`config.mk`:
```
export PLATFORM = ihp-sg13g2
export DESIGN_NAME = config_regs_arbiter
export DESIGN_NICKNAME = d
export VERILOG_FILES = /design/src/rtl/config_regs_arbiter.sv
export SDC_FILE = /design/constraint.sdc
export NUM_CORES = 1
export LEC_CHECK = 0
export BUFFER_PORTS_ARGS = -buffer_cell sg13g2_buf_2
export CAP_MARGIN = 10
export CORE_ASPECT_RATIO = 1.5
export CORE_MARGIN = 20
export CORE_UTILIZATION = 38
export CTS_CLUSTER_DIAMETER = 150
export DETAILED_ROUTE_END_ITERATION = 7
export GPL_TIMING_DRIVEN = 0
export PLACE_DENSITY = 0.95
export SLEW_MARGIN = 30
export SYNTH_ARGS = -nofsm -noshare
export SYNTH_HDL_FRONTEND = slang
export SYNTH_SLANG_ARGS = --single-unit
export TNS_END_PERCENT = 5
```
`constraint.sdc`:
```
create_clock -name clk_i -period 1.95 [get_ports clk_i]
set_clock_uncertainty 0.15 [all_clocks]
set_input_delay 0.0975 -clock clk_i [delete_from_list [all_inputs] [get_ports clk_i]]
set_output_delay 0.0975 -clock clk_i [all_outputs]
set_load 0.02 [all_outputs]
```
`src/rtl/config_regs_arbiter.sv`:
```
// rtl/config_regs_arbiter.sv - round-robin OBI arbiter in front of the config register slave
// Forwards one request at a time, routes the response to its owner, and watchdogs lost responses.
module config_regs_arbiter #(
  parameter int NUM_REQ        = 2,
  parameter int TIMEOUT_CYCLES = 16
) (
  input  logic                    clk_i,
  input  logic                    rst_ni,
  input  logic [NUM_REQ-1:0]      s_req_i,
  input  logic [NUM_REQ-1:0]      s_we_i,
  input  logic [NUM_REQ*4-1:0]    s_be_i,
  input  logic [NUM_REQ*32-1:0]   s_addr_i,
  input  logic [NUM_REQ*32-1:0]   s_wdata_i,
  output logic [NUM_REQ-1:0]      s_gnt_o,
  output logic [NUM_REQ-1:0]      s_rvalid_o,
  output logic [31:0]             s_rdata_o,
  output logic                    m_req_o,
  output logic                    m_we_o,
  output logic [3:0]              m_be_o,
  output logic [31:0]             m_addr_o,
  output logic [31:0]             m_wdata_o,
  input  logic                    m_gnt_i,
  input  logic                    m_rvalid_i,
  input  logic [31:0]             m_rdata_i,
  output logic                    timeout_o
);

  localparam int PW = (NUM_REQ > 1) ? $clog2(NUM_REQ) : 1;
  localparam int CW = $clog2(TIMEOUT_CYCLES + 1);

  localparam logic [0:0] IDLE     = 1'b0;
  localparam logic [0:0] WAIT_RSP = 1'b1;

  logic [0:0]    state_q;
  logic [PW-1:0] ptr_q;
  logic [PW-1:0] owner_q;
  logic [CW-1:0] cnt_q;
  logic          timeout_q;

  logic [PW-1:0] win_idx;
  logic [PW-1:0] cand;
  logic          win_valid;
  int            scan;

  // Scan from the highest offset down so the last hit is the first index at or after ptr.
  always_comb begin
    win_valid = 1'b0;
    win_idx   = '0;
    cand      = '0;
    scan      = 0;
    for (int k = NUM_REQ - 1; k >= 0; k--) begin
      scan = int'(ptr_q) + k;
      if (scan >= NUM_REQ) scan = scan - NUM_REQ;
      cand = scan[PW-1:0];
      if (s_req_i[cand]) begin
        win_valid = 1'b1;
        win_idx   = cand;
      end
    end
  end

  logic active_idle;
  logic active_wait;
  logic fwd;
  logic hs;
  logic rsp_ok;
  logic expire;

  // Outputs are gated by rst_ni so nothing leaks through while reset is held.
  assign active_idle = rst_ni && (state_q == IDLE);
  assign active_wait = rst_ni && (state_q == WAIT_RSP);
  assign fwd         = active_idle && win_valid;
  assign hs          = fwd && m_gnt_i;
  assign rsp_ok      = active_wait && m_rvalid_i;
  // cnt_q counts completed wait cycles; it would reach TIMEOUT_CYCLES at the end of this cycle.
  assign expire      = active_wait && !m_rvalid_i && (cnt_q == CW'(TIMEOUT_CYCLES - 1));

  assign m_req_o   = fwd;
  assign m_we_o    = fwd && s_we_i[win_idx];
  assign m_be_o    = fwd ? s_be_i[{win_idx, 2'b00} +: 4] : 4'h0;
  assign m_addr_o  = fwd ? s_addr_i[{win_idx, 5'b00000} +: 32] : 32'h0;
  assign m_wdata_o = fwd ? s_wdata_i[{win_idx, 5'b00000} +: 32] : 32'h0;

  assign s_gnt_o    = hs ? (NUM_REQ'(1) << win_idx) : '0;
  assign s_rvalid_o = (rsp_ok || expire) ? (NUM_REQ'(1) << owner_q) : '0;
  assign s_rdata_o  = rsp_ok ? m_rdata_i : 32'h0;
  assign timeout_o  = timeout_q;

  always_ff @(posedge clk_i or negedge rst_ni) begin
    if (!rst_ni) begin
      state_q   <= IDLE;
      ptr_q     <= '0;
      owner_q   <= '0;
      cnt_q     <= '0;
      timeout_q <= 1'b0;
    end else if (state_q == IDLE) begin
      cnt_q <= '0;
      if (hs) begin
        state_q <= WAIT_RSP;
        owner_q <= win_idx;
        ptr_q   <= (win_idx == PW'(NUM_REQ - 1)) ? '0 : win_idx + 1'b1;
      end
    end else begin
      if (rsp_ok || expire) begin
        state_q <= IDLE;
        cnt_q   <= '0;
        if (expire) timeout_q <= 1'b1;
      end else if (cnt_q != CW'(TIMEOUT_CYCLES)) begin
        cnt_q <= cnt_q + 1'b1;
      end
    end
  end

endmodule

```
* Word level (Yosys, flattened, before mapping)
Index checks and enable logic that the tools add are counted.
** Storage, ports and cells
- Register bits :: 9
- Input port bits :: 176
- Output and inout bits :: 107
- Logic and storage cells :: 61
** Cells by class
- Add/subtract/negate cells :: 5
- $lt $le $gt $ge :: 5
- Equal/unequal tests :: 3
- Shifts and indexed selects :: 5
- Muxes and demuxes :: 25
- Bitwise logic cells :: 1
- Reduce and logical (&&, ||, !) cells :: 12
** Operator list (count)
- $shiftx 64x7->32 :: 2
- $mux 32 :: 3
- $mux 1 :: 16
- $mux 5 :: 3
- $logic_and 1x1->1 :: 8
- $shiftx 8x4->4 :: 1
- $lt 1x2->1 const B :: 3
- $add 5x1->5 const B :: 1
- $eq 5x4->1 const B :: 1
- $ne 5x5->1 const B :: 1
- $mux 2 :: 2
- $mux 4 :: 1
- $shl 1x1->2 const A :: 2
- $ne 3x1->1 const B :: 1
- $reduce_and 3->1 :: 1
- $add 1x1->2 const B :: 1
- $ge 1x2->1 const B :: 1
- $ge 2x2->1 const B :: 1
- $reduce_and 2->1 :: 1
- $sub 1x1->1 const B :: 2
- $add 1x1->1 const B :: 1
- $logic_not 1->1 :: 1
- $logic_or 1x1->1 :: 1
- $not 1->1 :: 1

* Logic depth before layout (Yosys ltp)
Gate-level depths: netlist of run 1.
- Word-level depth :: 11
- Gate-level depth with buffers :: 6
- Mapped depth without buffers :: 3

* Worst setup path after synthesis of run 1
No wires, ideal clock.
- Path kind :: register to output
- From :: register cnt_q[0]
- To :: output s_rvalid_o[0]
- Arrival time :: 0.794 ns
- Data required time :: 1.702 ns
- Path slack :: 0.908 ns
- Cell stages (with the launch flop) :: 4
- Path buffers :: 0
- Path through :: dfrbpq_1 > nand4_1 > o21ai_1 > nor2b_1
** Between the ends
- Cells in the longest elaborated chain, start to end :: 4
** Ends and longest elaborated chain
- from (decl) :: RTL line 37 : logic [CW-1:0] cnt_q;
- from (signal assigned) :: RTL line 109 : cnt_q <= cnt_q + 1'b1;
- $eq 5x4->1 :: RTL line 76 : assign expire = active_wait && !m_rvalid_i && (cnt_q == CW'(TIMEOUT_CYCLES - 1));
- $logic_and 1x1->1 :: RTL line 76
- $logic_or 1x1->1 :: RTL line 85 : assign s_rvalid_o = (rsp_ok || expire) ? (NUM_REQ'(1) << owner_q) : '0;
- $mux 2 :: RTL line 85
- to (decl) :: RTL line 15 : output logic [NUM_REQ-1:0] s_rvalid_o,
No other way between the ends.

* Worst setup path after layout of run 1
- From :: input rst_ni
- To :: output s_rdata_o[20]
** Between the ends
- Cells in the longest elaborated chain, start to end :: 3
** Ends and longest elaborated chain
- from (decl) :: RTL line 8 : input logic rst_ni,
- $logic_and 1x1->1 :: RTL line 71 : assign active_wait = rst_ni && (state_q == WAIT_RSP);
- $logic_and 1x1->1 :: RTL line 74 : assign rsp_ok = active_wait && m_rvalid_i;
- $mux 32 :: RTL line 86 : assign s_rdata_o = rsp_ok ? m_rdata_i : 32'h0;
- to (decl) :: RTL line 16 : output logic [31:0] s_rdata_o,
No other way between the ends.

==> results of run 1 <==
==> cell usage after synthesis, types with 3 or more instances <==
library cell	number	area share, %
inv_1	3	0.49
nor2b_1	3	0.81
and2_1	33	8.9
nand3_1	72	19
o21ai_1	71	19
buf_2	17	4.6
dfrbpq_1	9	13
buf_1	25	5.4
nand2_1	4	0.86
a21oi_1	70	19
nor2_1	7	1.5
==> path summary, 6_finish.rpt <==
check	startpoint	depth (start not counted)	slack [ps]	to
max	rst_ni	9	340	s_rdata_o[20]
min	m_rvalid_i	3	30	timeout_o
max reg2reg	ptr_q	6	780	owner_q
min reg2reg	timeout_o	1	180	timeout_o
max in group asynchronous	rst_ni	3	1240	timeout_o
min in group asynchronous	rst_ni	2	170	cnt_q[1]
==> per-stage QoR <==
step                      instance area, um2  hold slack, ps
after CTS                               6250            26.5
after floorplan                         3360            44.5
after global routing                    6260            31.6
final                                   6260            29.3
after global placement                  5910             147
after detailed placement                6200             172
==> where the power goes <==
group / internal, W / switching (W)
registers: 0.000317 / 0.0000329
logic: 0.000446 / 0.000676
clock network: 0.0000580 / 0.0000474
total: 0.000821 / 0.000756
==> state kept, by name (all words and copies together), names as in the netlist <==
signal / count
cnt_q: 5
owner_q: 1
ptr_q: 1
state_q: 1
timeout_o: 1
==> layer usage <==
metal	track usage, %	up-vias	part of all wire, %
Metal5	0	-	0
Metal4	0.449	0	5.7
Metal3	19.7	211	43
Metal2	37.2	1776	51
Metal1	-	1850	-
==> cells by family after synthesis <==
family                 Yosys count  share of synthesized area, %
AO/OA/AOI/OAI                  141                          38.0
XOR/XNOR                         3                          1.29
buffers and inverters           47                          11.1
flip-flops                       9                          13.1
multiplexers                     2                          1.08
AND/OR/NAND/NOR                131                          35.4
==> worst max-delay path, stage by stage <==
cell and delay, ps:
buf_2 50, buf_1 190, buf_1 230, and3_1 160, buf_1 120, buf_1 130
buf_1 160, and2_1 120, buf_2 110
==> final cells by class <==
class | count | share of cell area, %
clock buffers | 3 | 0.696
multi-input cells | 277 | 40.7
inverters | 4 | 0.377
plain buffers | 43 | 5.59
repair buffers | 322 | 45.5
flip-flops and latches | 9 | 7.04
clock inverters | 1 | 0.0870
==> results.tsv, run 1 <==
metric	value	unit
status	finished clean	
clk sinks	9	
Ys Warns	1	
buffer depth of the longest clock path	2	
Synth Register Bits	9	
# setup viols final	0	
Synth cell types	24	
Worst-path clk slew	40	ps
# DRC	0	
final std cells w/o fill	659	
hold crit path type	in -> reg	
multi-input logic area	2550	um2
WL/cell	29.4	um
violation count after the first detailed-route iteration	360	
maximum capacitance violations	0	
RSZ-0062 raised after global routing	false	
commonest non-fill, non-tap cell in the layout	buf_2	
Core ar.	8370	um2
die area	18100	um2
LEAKAGE	183	nW
fmax	620	MHz
Metal2 wire length	9970	um
final hold vios	0	
drt pass-1 iters	4	
part of the cycle the worst path needs	82.7	%
first-pass GRT wire length	26900	um
remaining antenna violation count	0	
routability cong.	0.687	
setup TNS	0	ps
CP Class	in -> out	
DIE HEIGHT	155	um
GRT overflow	0	
pre-CTS setup slack	381	ps
Worst-Margin Slew	292	ps
Nets	836	
cts-stage hold buffer count	0	
Startpoint Class	input pin	
Fillers	422	
cts repair resizes	0	
Metal4 Wirelength	1110	um
Vias	3837	
# IOs	283	
Cells after Synth	333	
I/O Buffers	281	
Pwr Density	252	nW/um2
WL Metal3	8280	um
Die Width	117	um
Vias/cell	5.82	
crit-path max FO	8	
initial antenna violation count	0	
most frequent cells in the layout	buf_2, nand3_1, o21ai_1	
Rel. slew slack	88.3	%
CP Capture Type	output pin	
dpl hpwl	17300	um
Slew Limit Fails	0	
fin util	74.8	%
Total GRT Usage	13.7	%
Skew-Pair Late Insertion Delay	170	ps
syn_nets	509	
Detailed Route WL	19400	um
Layout area overhead	86.1	%
# rows	29	
dominant synthesized flop cell	dfrbpq_1	
max-fanout violation count	0	
antenna cells	0	
DP Cell Count	654	
Post-CTS Setup Bufs	0	
H-tree levels	1	
Crit path arrival time	1370	ps
FF+latch area	441	um2
register area share after synthesis	13.1	%
Final min period	1610	ps
vias in the first global route	3401	
cell area after synthesis	3360	um2
CTS buffer count	3	
CTS tree	built	
largest net degree at the start of global routing	11	
setup ws final	336	ps
share of cells above drive strength 1	46.1	%
CTS Root Cell	buf_4	
total power	0.00158	W
worst endpoint required time	1700	ps
peak supply drop	2610	uV
Tap Count	0	
Avg Synthesized Cell Area	10.1	um2
Starting Density	40.2	%
No activity file was read; power rests on OpenSTA's default activity.
==> run 2, diff against run 1 <==
- CORE_UTILIZATION: 38 -> 35
- PLACE_DENSITY: 0.95 -> 0.92
- clock period: 1.95 -> 1.6 ns (I/O delays scaled with it)
==> run 2 against run 1 <==
  * Global-route usage decreased by 1.0 points
  * Via count decreased by 2.7%
  * Sequential share of layout area about the same
  * Cell count unchanged
  * Die area increased by 6.0%
  * Design area about the same
  * Worst setup slack got worse by 230 ps
  * Total power increased by 20%
  * Core utilization decreased by 7.8 points
  * Clock power increased by 19%
  * Sequential cell count unchanged
==> results.tsv, run 2 (same netlist as run 1, synthesis figures left out) <==
metric	value	unit	change
Pwr Density	303	nW/um2	+20%
Nets	836		unchanged
DP Cell Count	654		unchanged
worst r2r src	ptr_q		
r2r setup slk	380	ps	-400 ps
final std cells w/o fill	659		unchanged
final hold vios	0		unchanged
Startpoint Class	input pin		
CP Class	in -> out		
setup TNS	0	ps	unchanged
Slew Limit Fails	0		unchanged
vias in the first global route	3410		+0.26%
min-delay src	m_rvalid_i		
Die Width	120	um	+2.8%
reg2reg path depth	6		unchanged
worst endpoint required time	1370	ps	-330 ps
Layout area overhead	86.1	%	about the same
Int Power	0.00100	W	+22%
initial antenna violation count	0		unchanged
Rel. slew slack	89.1	%	+0.77 points
violation count after the first detailed-route iteration	199		-45%
WHS Path Cells	3		unchanged
Final min period	1490	ps	
routability cong.	0.643		-6.4%
register share of total power	22.6	%	+0.4 points
first-pass GRT wire length	26400	um	-1.7%
CTS buffer count	3		unchanged
maximum capacitance violations	0		unchanged
largest net degree at the start of global routing	11		unchanged
fmax	671	MHz	
CTS tree	built		
# rows	31		+6.9%
H-tree levels	1		unchanged
Starting Density	36.0	%	-4.2 points
total power	0.00190	W	+20%
Post-CTS Setup Bufs	0		unchanged
hold crit path type	in -> reg		
remaining antenna violation count	0		unchanged
status	finished clean		
antenna cells	0		unchanged
Tap Count	0		unchanged
max-fanout violation count	0		unchanged
part of the cycle the worst path needs	93.1	%	
Total GRT Usage	12.7	%	-1.0 points
sw frac	47.3	%	-0.62 points
DIE HEIGHT	160	um	+3.1%
buffer depth of the longest clock path	2		unchanged
WL/cell	28.1	um	-4.2%
GRT overflow	0		unchanged
share of cells above drive strength 1	46.3	%	+0.15 points
# setup viols final	0		unchanged
Skew-Pair Late Insertion Delay	170	ps	about the same
Vias/cell	5.67		-2.7%
Hold EP	timeout_o		
Worst-Margin Slew	273	ps	-19.3 ps
Worst-path clk slew	40	ps	about the same
commonest non-fill, non-tap cell in the layout	buf_2		
CP Capture Type	output pin		
CTS Root Cell	buf_4		
cts-stage hold buffer count	0		unchanged
max reg flops	5		unchanged
I/O Buffers	281		unchanged
LEAKAGE	237	nW	+30%
combinational power share	70.8	%	-0.3 points
Psw	0.000899	W	+19%
Crit path arrival time	1260	ps	-110 ps
Setup crit start	rst_ni		
Vias	3734		-2.7%
clk sinks	9		unchanged
cts repair resizes	0		unchanged
Fillers	530		+26%
peak supply drop	3010	uV	+15%
Core ar.	9340	um2	+12%
drt pass-1 iters	5		+1
Most flops, register	cnt_q		
r2r endpoint	ptr_q		
dpl hpwl	16500	um	-4.3%
# DRC	0		unchanged
Detailed Route WL	18500	um	-4.2%
# IOs	283		unchanged
Clk pwr share	6.7	%	about the same
crit-path max FO	8		unchanged
die area	19200	um2	+6.0%
most frequent cells in the layout	buf_2, nand3_1, o21ai_1		
RSZ-0062 raised after global routing	false		
-- run 2: cell count changes in the layout (fill, tap and decap cells not counted) --
cell / change
buf_1: -1
buf_2: +1
-- run 2: layout make-up --
class                   instances  area, um2  area share (%)
flip-flops and latches          9        441            7.04
repair buffers                322       2850            45.5
inverters                       4       23.6           0.377
clock buffers                   3       43.5           0.695
plain buffers                  43        350            5.59
multi-input cells             277       2550            40.7
clock inverters                 1       5.44          0.0869
-- run 2: power groups by stage --
stage | clock [W] | combinational [W] | sequential, W
6_report | 0.000126 | 0.00134 | 0.000429
5_1_grt | 0.000141 | 0.00145 | 0.000432
4_1_cts | 0.000128 | 0.00133 | 0.000427
3_5_place_dp | 0 | 0.00133 | 0.000431
3_3_place_gp | 0 | 0.00121 | 0.000426
2_1_floorplan | 0 | 0.000733 | 0.000419
-- run 2: worst max path at each step --
stage               endpoint  cells after the start
2_1_floorplan  s_rvalid_o[0]                      3
3_3_place_gp     m_addr_o[2]                      7
3_5_place_dp    s_rdata_o[9]                      9
4_1_cts         s_rdata_o[9]                      9
5_1_grt         s_rdata_o[1]                      9
6_report        s_rdata_o[0]                      9
-- run 2: layer usage --
metal | share of wire (%) | GRT usage [%] | wire, um | vias to the layer above
Metal5 | 0 | 0 | 0 | -
Metal4 | 6.5 | 0.853 | 1210 | 0
Metal3 | 44 | 18.5 | 8190 | 197
Metal2 | 49 | 33.0 | 9140 | 1686
Metal1 | - | - | - | 1851
-- run 2: worst max-delay path, cell delays in order --
cell and delay (ps):
buf_2 50, buf_1 200, buf_2 190, and3_1 140
buf_1 100, buf_1 120, buf_1 160, and2_1 120
buf_2 110
-- run 2: metrics by stage --
step	utilization (%)	instance area (um2)	hold WS [ps]	setup slack, ps
detailed placement	66.4	6200	155	59.8
global route	67.1	6260	11.3	3.73
finish	67.1	6260	14.6	110
global placement	63.3	5910	147	402
CTS	67.0	6250	8.03	42.7
floorplan	-	3360	27.0	576
==> run 3, diff against run 2 <==
- clock period: 1.6 -> 1.7 ns (I/O delays scaled with it)
==> run 3 against run 2 <==
  * Via count shrank 0.13%
  * Sequential cell count is the same
  * Die area is the same
  * Routed wire length is essentially flat
  * Largest power group unchanged
==> results.tsv, run 3 (same netlist as run 1, synthesis figures left out) <==
metric	value	unit	change
# DRC	0		unchanged
CP Class	in -> out		
crit-path max FO	8		unchanged
Final min period	1570	ps	
cts-stage hold buffer count	0		unchanged
Startpoint Class	input pin		
cts repair resizes	0		unchanged
status	finished clean		
CTS buffer count	3		unchanged
Total GRT Usage	12.7	%	unchanged
maximum capacitance violations	0		unchanged
CP Capture Type	output pin		
setup TNS	0	ps	unchanged
max incr delay on CP	240	ps	+40 ps
final hold vios	0		unchanged
# setup viols final	0		unchanged
largest net degree at the start of global routing	11		unchanged
Detailed Route WL	18500	um	about the same
Vias/cell	5.66		-0.13%
Core ar.	9340	um2	unchanged
CP max stage cell	buf_1		
DP Cell Count	654		unchanged
LEAKAGE	237	nW	about the same
Crit path max-delay family	buffers and inverters		
vias in the first global route	3410		unchanged
drt pass-1 iters	5		unchanged
Worst-Margin Slew	274	ps	+1.22 ps
Rel. slew slack	89.1	%	about the same
Crit path arrival time	1330	ps	+70 ps
buffer depth of the longest clock path	2		unchanged
Post-CTS Setup Bufs	0		unchanged
antenna cells	0		unchanged
violation count after the first detailed-route iteration	203		+2.0%
I/O Buffers	281		unchanged
first-pass GRT wire length	26400	um	unchanged
Skew-Pair Late Insertion Delay	170	ps	about the same
commonest non-fill, non-tap cell in the layout	buf_2		
part of the cycle the worst path needs	92.3	%	
Slew Limit Fails	0		unchanged
max reg flops	5		unchanged
share of cells above drive strength 1	46.1	%	-0.15 points
peak supply drop	2830	uV	-5.9%
pre-CTS setup slack	150	ps	+90.0 ps
fmax	638	MHz	
dpl hpwl	16500	um	unchanged
Vias	3729		-0.13%
die area	19200	um2	unchanged
Layout area overhead	86.1	%	about the same
routability cong.	0.643		unchanged
worst endpoint required time	1460	ps	+90 ps
Pwr Density	285	nW/um2	-5.9%
clk sinks	9		unchanged
DIE HEIGHT	160	um	unchanged
most frequent cells in the layout	buf_2, nand3_1, o21ai_1		
CTS tree	built		
Most flops, register	cnt_q		
Starting Density	36.0	%	unchanged
Die Width	120	um	unchanged
total power	0.00179	W	-5.9%
hold crit path type	in -> reg		
Worst-path clk slew	40	ps	about the same
Nets	836		unchanged
fin util	67.0	%	about the same
initial antenna violation count	0		unchanged
# IOs	283		unchanged
Bufs and invs on worst path	7		unchanged
remaining antenna violation count	0		unchanged
setup ws final	131	ps	+21.6 ps
crit-path cells	buf_2 > buf_1 > buf_1 > and3_1 > buf_1 > buf_1 > buf_1 > and2_1 > buf_2		
final std cells w/o fill	659		unchanged
GRT overflow	0		unchanged
Tap Count	0		unchanged
CTS Root Cell	buf_4		
WL/cell	28.1	um	about the same
RSZ-0062 raised after global routing	false		
max-fanout violation count	0		unchanged
# rows	31		unchanged
most used cell, CP	buf_1		
H-tree levels	1		unchanged
[run 3: changes by cell type in the layout (fill, tap and decap cells not counted)]
cell,change
buf_2,-1
buf_1,+1
[run 3: layout make-up]
cell class | count | area (um2)
clock buffers | 3 | 43.5
repair buffers | 322 | 2850
inverters | 4 | 23.6
fillers | 530 | 3080
clock inverters | 1 | 5.44
plain buffers | 43 | 350
multi-input cells | 277 | 2550
flip-flops and latches | 9 | 441
[run 3: per-layer routing]
layer | share of wire [%] | global-route usage [%] | vias to the layer above | wire (um)
Metal1 | - | - | 1851 | -
Metal2 | 49 | 33.0 | 1684 | 9130
Metal3 | 44 | 18.5 | 194 | 8200
Metal4 | 6.5 | 0.853 | 0 | 1210
Metal5 | 0 | 0 | - | 0
[run 3: worst paths after layout]
| kind | endpoint | startpoint | cells after the start | slack, ps |
|---|---|---|---|---|
| max in group asynchronous | cnt_q[1] | rst_ni | 3 | 980 |
| min in group asynchronous | cnt_q[4] | rst_ni | 2 | 170 |
| setup reg to reg | ptr_q | ptr_q | 6 | 490 |
| setup / recovery | s_rdata_o[0] | rst_ni | 9 | 130 |
| hold / removal | timeout_o | m_rvalid_i | 3 | 20 |
| hold reg to reg | timeout_o | timeout_o | 1 | 170 |
[run 3: tightest hold or removal path, cell delays in order]
cell,delay (ps)
buf_2,70
nor3_1,50
or2_1,100
[run 3: through the flow]
step | area [um2] | hold WS [ps]
floorplan | 3360 | 32.0
global placement | 5910 | 147
detailed placement | 6200 | 155
CTS | 6250 | 13.0
global route | 6260 | 16.4
finish | 6260 | 19.8
[run 3: power breakdown]
part	total, W	switching, W	internal [W]
registers	0.000403	0.0000391	0.000364
logic	0.00126	0.000754	0.000511
clock network	0.000119	0.0000525	0.0000665
